## src/rtl/rps_arbiter_n_if.sv

```systemverilog
// Handshake bundle between requesters and the N-way rotating arbiter.
// master: drives en/mode/req/lock; slave: returns gnt/gnt_valid/gnt_id/req_up/ptr.
interface rps_arbiter_n_if #(
  parameter int N     = 8,
  parameter int PTR_W = $clog2(N)
);
  logic             en;
  logic             mode;
  logic [N-1:0]     req;
  logic [N-1:0]     lock;
  logic [N-1:0]     gnt;
  logic             gnt_valid;
  logic [PTR_W-1:0] gnt_id;
  logic             req_up;
  logic [PTR_W-1:0] ptr;

  modport master (
    output en, mode, req, lock,
    input  gnt, gnt_valid, gnt_id, req_up, ptr
  );

  modport slave (
    input  en, mode, req, lock,
    output gnt, gnt_valid, gnt_id, req_up, ptr
  );
endinterface

```

## src/rtl/rps_arbiter_n.sv

```systemverilog
// N-way rotating-priority arbiter with per-requester grant lock.
// Ports: clock, reset (sync, active-high), bus (slave: en/mode/req/lock in; gnt/gnt_valid/gnt_id/req_up/ptr out).
module rps_arbiter_n #(
  parameter int N = 8,
  localparam int PTR_W = $clog2(N)
) (
  input  logic          clock,
  input  logic          reset,
  rps_arbiter_n_if.slave bus
);

  logic [PTR_W-1:0] ptr_q, ptr_d;
  logic [PTR_W-1:0] owner_q, owner_d;
  logic             locked_q, locked_d;

  logic             hold;
  logic             found;
  logic [PTR_W-1:0] win;
  logic             sel_v;
  logic [PTR_W-1:0] sel_id;

  always_ff @(posedge clock) begin
    if (reset) begin
      ptr_q    <= '0;
      owner_q  <= '0;
      locked_q <= 1'b0;
    end else begin
      ptr_q    <= ptr_d;
      owner_q  <= owner_d;
      locked_q <= locked_d;
    end
  end

  // Priority scan starting at ptr; index wraps naturally at PTR_W bits.
  always_comb begin
    found = 1'b0;
    win   = '0;
    for (int i = 0; i < N; i++) begin
      logic [PTR_W-1:0] idx;
      idx = ptr_q + PTR_W'(i);
      if (!found && bus.req[idx]) begin
        found = 1'b1;
        win   = idx;
      end
    end
  end

  always_comb begin
    hold = locked_q & bus.en
         & bus.req[owner_q] & bus.lock[owner_q];
    sel_v  = 1'b0;
    sel_id = '0;
    if (!bus.en) begin
      sel_v  = 1'b0;
      sel_id = '0;
    end else if (hold) begin
      sel_v  = 1'b1;
      sel_id = owner_q;
    end else if (found) begin
      sel_v  = 1'b1;
      sel_id = win;
    end
  end

  always_comb begin
    ptr_d    = ptr_q;
    owner_d  = owner_q;
    locked_d = 1'b0;
    if (bus.en && sel_v && bus.lock[sel_id]) begin
      locked_d = 1'b1;
      owner_d  = sel_id;
    end
    if (!bus.mode) begin
      ptr_d = ptr_q + PTR_W'(1);
    end else if (sel_v && !hold) begin
      ptr_d = sel_id + PTR_W'(1);
    end
  end

  always_comb begin
    bus.gnt = '0;
    if (sel_v) begin
      bus.gnt[sel_id] = 1'b1;
    end
    bus.gnt_valid = sel_v;
    bus.gnt_id    = sel_id;
    bus.req_up    = bus.en & (|bus.req);
    bus.ptr       = ptr_q;
  end

endmodule

```

## src/flat_wrapper.sv

```systemverilog
// flat-port wrapper written by rule: the top's interface ports become plain ports
module rps_arbiter_n_flat 
#(
  parameter int N = 8,
  localparam int PTR_W = $clog2(N)
)
  (clock, reset, bus_en, bus_mode, bus_req, bus_lock, bus_gnt, bus_gnt_valid, bus_gnt_id, bus_req_up, bus_ptr);
  rps_arbiter_n_if #(.N(N)) bus_i ();
  input  logic clock;
  input  logic reset;
  input wire logic [$bits(bus_i.en)-1:0] bus_en;
  input wire logic [$bits(bus_i.mode)-1:0] bus_mode;
  input wire logic [$bits(bus_i.req)-1:0] bus_req;
  input wire logic [$bits(bus_i.lock)-1:0] bus_lock;
  output wire logic [$bits(bus_i.gnt)-1:0] bus_gnt;
  output wire logic [$bits(bus_i.gnt_valid)-1:0] bus_gnt_valid;
  output wire logic [$bits(bus_i.gnt_id)-1:0] bus_gnt_id;
  output wire logic [$bits(bus_i.req_up)-1:0] bus_req_up;
  output wire logic [$bits(bus_i.ptr)-1:0] bus_ptr;
  assign bus_i.en = bus_en;
  assign bus_i.mode = bus_mode;
  assign bus_i.req = bus_req;
  assign bus_i.lock = bus_lock;
  assign bus_gnt = bus_i.gnt;
  assign bus_gnt_valid = bus_i.gnt_valid;
  assign bus_gnt_id = bus_i.gnt_id;
  assign bus_req_up = bus_i.req_up;
  assign bus_ptr = bus_i.ptr;
  rps_arbiter_n #(.N(N)) u_core (.clock(clock), .reset(reset), .bus(bus_i));
endmodule
```

## config.mk

```make
export PLATFORM = asap7
export DESIGN_NAME = rps_arbiter_n_flat
export DESIGN_NICKNAME = d
export VERILOG_FILES = /design/src/rtl/rps_arbiter_n_if.sv /design/src/rtl/rps_arbiter_n.sv /design/src/flat_wrapper.sv
export SDC_FILE = /design/constraint.sdc
export NUM_CORES = 1
export LEC_CHECK = 0
export ABC_AREA = 0
export BUFFER_PORTS_ARGS = -buffer_cell BUFx2_ASAP7_75t_R
export CAP_MARGIN = 20
export CORE_MARGIN = 1
export CORE_UTILIZATION = 58
export CORNER = BC
export DETAILED_ROUTE_END_ITERATION = 8
export PLACE_DENSITY = 0.8
export SLEW_MARGIN = 30
export SYNTH_ARGS = -nofsm -noshare
export SYNTH_HDL_FRONTEND = slang
export SYNTH_SLANG_ARGS = --single-unit
```

## constraint.sdc

```tcl
# times in ps, capacitances in fF
create_clock -name clock -period 416 [get_ports clock]
set_clock_uncertainty 10 [all_clocks]
set_input_delay 62.4 -clock clock [delete_from_list [all_inputs] [get_ports clock]]
set_output_delay 62.4 -clock clock [all_outputs]
set_load 1 [all_outputs]
```

==> flow_summary.ini <==
[layout]
fill_cells = 251
final_cell_area_um2 = 30.6
layout-drive-gt1-share = 0.523
nets = 287
n_antenna_cell = 0
syn_to_final_growth_pct = 15.0

[setup_path]
cp-end-kind = primary output
worstSetupPathType = flip-flop to primary output
worstPathCellList = BUFx10, OR2x6, XNOR2x2, OR3x1, AND4x2, AND4x1, OA31x2, AOI211x1, BUFx6f, INVx4, AND2x2, AND2x2, BUFx2
max_stage_delay_ps = 42
critPathBufInv = 4
crit_fanout = 17
critPathArrivalTime_ps = 335
crit_path_start_kind = flip-flop
path_delay_family = simple AND/OR/NAND/NOR gates
slowest_stage = DFFHQNx1
critPathRequiredTime_ps = 344
cp_common_cell = AND2x2

[power]
pwr_density_cell_nw_per_um2 = 9150
leakagePower_nw = 20.7
peakVddDrop_mv = 1.47

[floorplanning]
core-area_um2 = 43.4
num_rows = 24
dieWidth_um = 8.77
die_area_um2 = 76.9
die_h_um = 8.77
initial_core_util = 0.613
io_pins = 36

[yosys]
ys_async_sr_fraction = 0
avgSynthCellArea_um2 = 0.114
synth-seq-cells = 7
synth_cells = 234
synth_warnings = 1
yosysTopAreaCellShare = 0.101
yosysTopAreaCell = OA211x2
ys_top_cells_by_area = OA211x2 10%, DFFHQNx1 7.7%, OR3x1 5.9%
ys_types = 43
synth_fp_nets = 254
ys.flop_type = DFFHQNx1
syn_area_um2 = 26.6
yosysMostFrequentCell = OA211x2
ys_seq_area_frac = 0.0768
synthTopCellsByCount = 23 x OA211x2, 18 x INVx1, 18 x OR3x1

[detailed_routing]
m3WireLength_um = 300
finalWirelength_um = 636
drc = 0
m2_length_um = 243
drt_pass1_iterations = 4
via_per_inst = 7.56
m4_length_um = 79
postRouteAntennaNets = 0
vias = 2373
wl_per_cell_um = 2.03
drt_iter0_drc = 71

[timing]
max-slew-margin-rel = 0.819
maxSlewViolCount = 0
rsz0062_at_grt = false
setup_tns_ps = 0
finalCriticalPeriod_ps = 407
setup_viol = 0
hold_viol = 0
fin_crit_sh = 0.978
tightest_slew_ps = 57.8
max_freq_ghz = 2.46

[hold_path]
hold_class = flip-flop to flip-flop

[place]
port_buffers = 35
dp_hpwl_um = 519
finalWeightedCongestion = 0.569
dpl_cell_area_um2 = 29.5

[global_routing]
globalRoutem2Util = 0.238
grt_pass1_wl_um = 992
top_usage_layer = M2
grt_pass1_vias = 2130
grtUsagem4 = 0.0290
gr-total-overflow = 0
track_usage = 0.0992
grt.m3_usage = 0.193
grt_max_degree = 35

[clock_tree]
clk_pin_slew_ps = 11
cts_buffers = 3
clk_path_buf_depth = 2
cts_tree = built
root_buffer = BUFx2
tritoncts_num_sinks = 7
htreeDepth = 1
cts_hold_buf = 0
clock_latency_ps = 27

[status]
status = complete, no violations

[flow_run]
timing.max_cap.violations = 0
[cells by family (layout without fill, tap and decap cells)]
logic type / after synthesis / after routing / share of synthesized area
AO/OA/AOI/OAI: 75 / 75 / 0.381
XOR/XNOR: 7 / 7 / 0.0422
buffers and inverters: 36 / 68 / 0.0905
flip-flops: 7 / 7 / 0.0768
AND/OR/NAND/NOR: 109 / 109 / 0.410
[registers in the layout (all words and copies together) (netlist names)]
signal	count
u_core.bus.ptr	3
u_core.owner_q	3
u_core.locked_q	1
[stage by stage]
step	hold slack (ps)	cells	setup slack, ps	power [mW]	util
after CTS	37.5	312	3.66	0.275	0.696
final	38.0	314	8.95	0.280	0.705
after global placement	36.7	305	14.2	0.247	0.680
after floorplan	32.3	234	55.4	0.222	-
after global routing	39.6	314	2.31	0.289	0.705
after detailed placement	36.8	305	7.75	0.248	0.680
[worst paths after layout]
| kind | startpoint | end | slack [ps] | cells past startpoint |
|---|---|---|---|---|
| min reg2reg | u_core.owner_q[2] | u_core.owner_q[2] | 38 | 1 |
| max reg2reg | u_core.bus.ptr[1] | u_core.owner_q[1] | 56 | 13 |
| max | u_core.bus.ptr[1] | bus_gnt[7] | 9 | 13 |
| min | u_core.owner_q[2] | u_core.owner_q[2] | 38 | 1 |
[power by group]
| part | total (mW) | leakage, nW | switching (mW) | internal, mW |
|---|---|---|---|---|
| clock | 0.0220 | 0.174 | 0.00938 | 0.0126 |
| sequential | 0.0361 | 1.18 | 0.00465 | 0.0315 |
| combinational | 0.222 | 19.3 | 0.116 | 0.106 |
[routing by layer]
metal  vias up  share of wire
M1         936              -
M2        1241           0.38
M3         177           0.47
M4          19           0.12
M5           0          0.019
M6           0              0
M7           -              0
[cells in the final DEF, fill, tap and decap left out, types with 6 or more instances in the layout]
cell | Yosys | layout
DFFHQNx1 | 7 | 6
AND4x1 | 8 | 8
INVx1 | 18 | 16
OAI21x1 | 6 | 6
BUFx2 | 10 | 39
OA21x2 | 10 | 10
AND2x2 | 16 | 16
AO21x1 | 6 | 6
NOR3x1 | 8 | 8
XNOR2x2 | 6 | 6
AOI211x1 | 6 | 6
OA211x2 | 23 | 23
AND3x1 | 15 | 15
NAND2x1 | 17 | 17
OR3x1 | 18 | 17
[timing repair]
action                                  in CTS  in global routing
gates cloned                                 0                  1
resized for setup                            2                  4
pin swaps                                    1                  2
setup buffers                                3                  1
endpoints found under the setup margin       7                  4
[worst reg2reg max path, delay by kind of cell, from the launching register on]
family,cells,stage delay (ps)
AND/OR/NAND/NOR,7,170
buffers and inverters,2,38
flip-flops,1,43
AO/OA/AOI/OAI,3,60
XOR/XNOR,1,31
[layout make-up]
cell class / instances / area, um^2 / area share
sequential: 7 / 2.06 / 0.0672
timing repair buffer: 43 / 3.56 / 0.116
multi-input combinational: 191 / 22.2 / 0.727
clock buffer: 4 / 0.292 / 0.00954
tap: 48 / 1.40 / 0.0458
inverter: 21 / 1.04 / 0.0339
No activity file was read; power rests on OpenSTA's default activity.
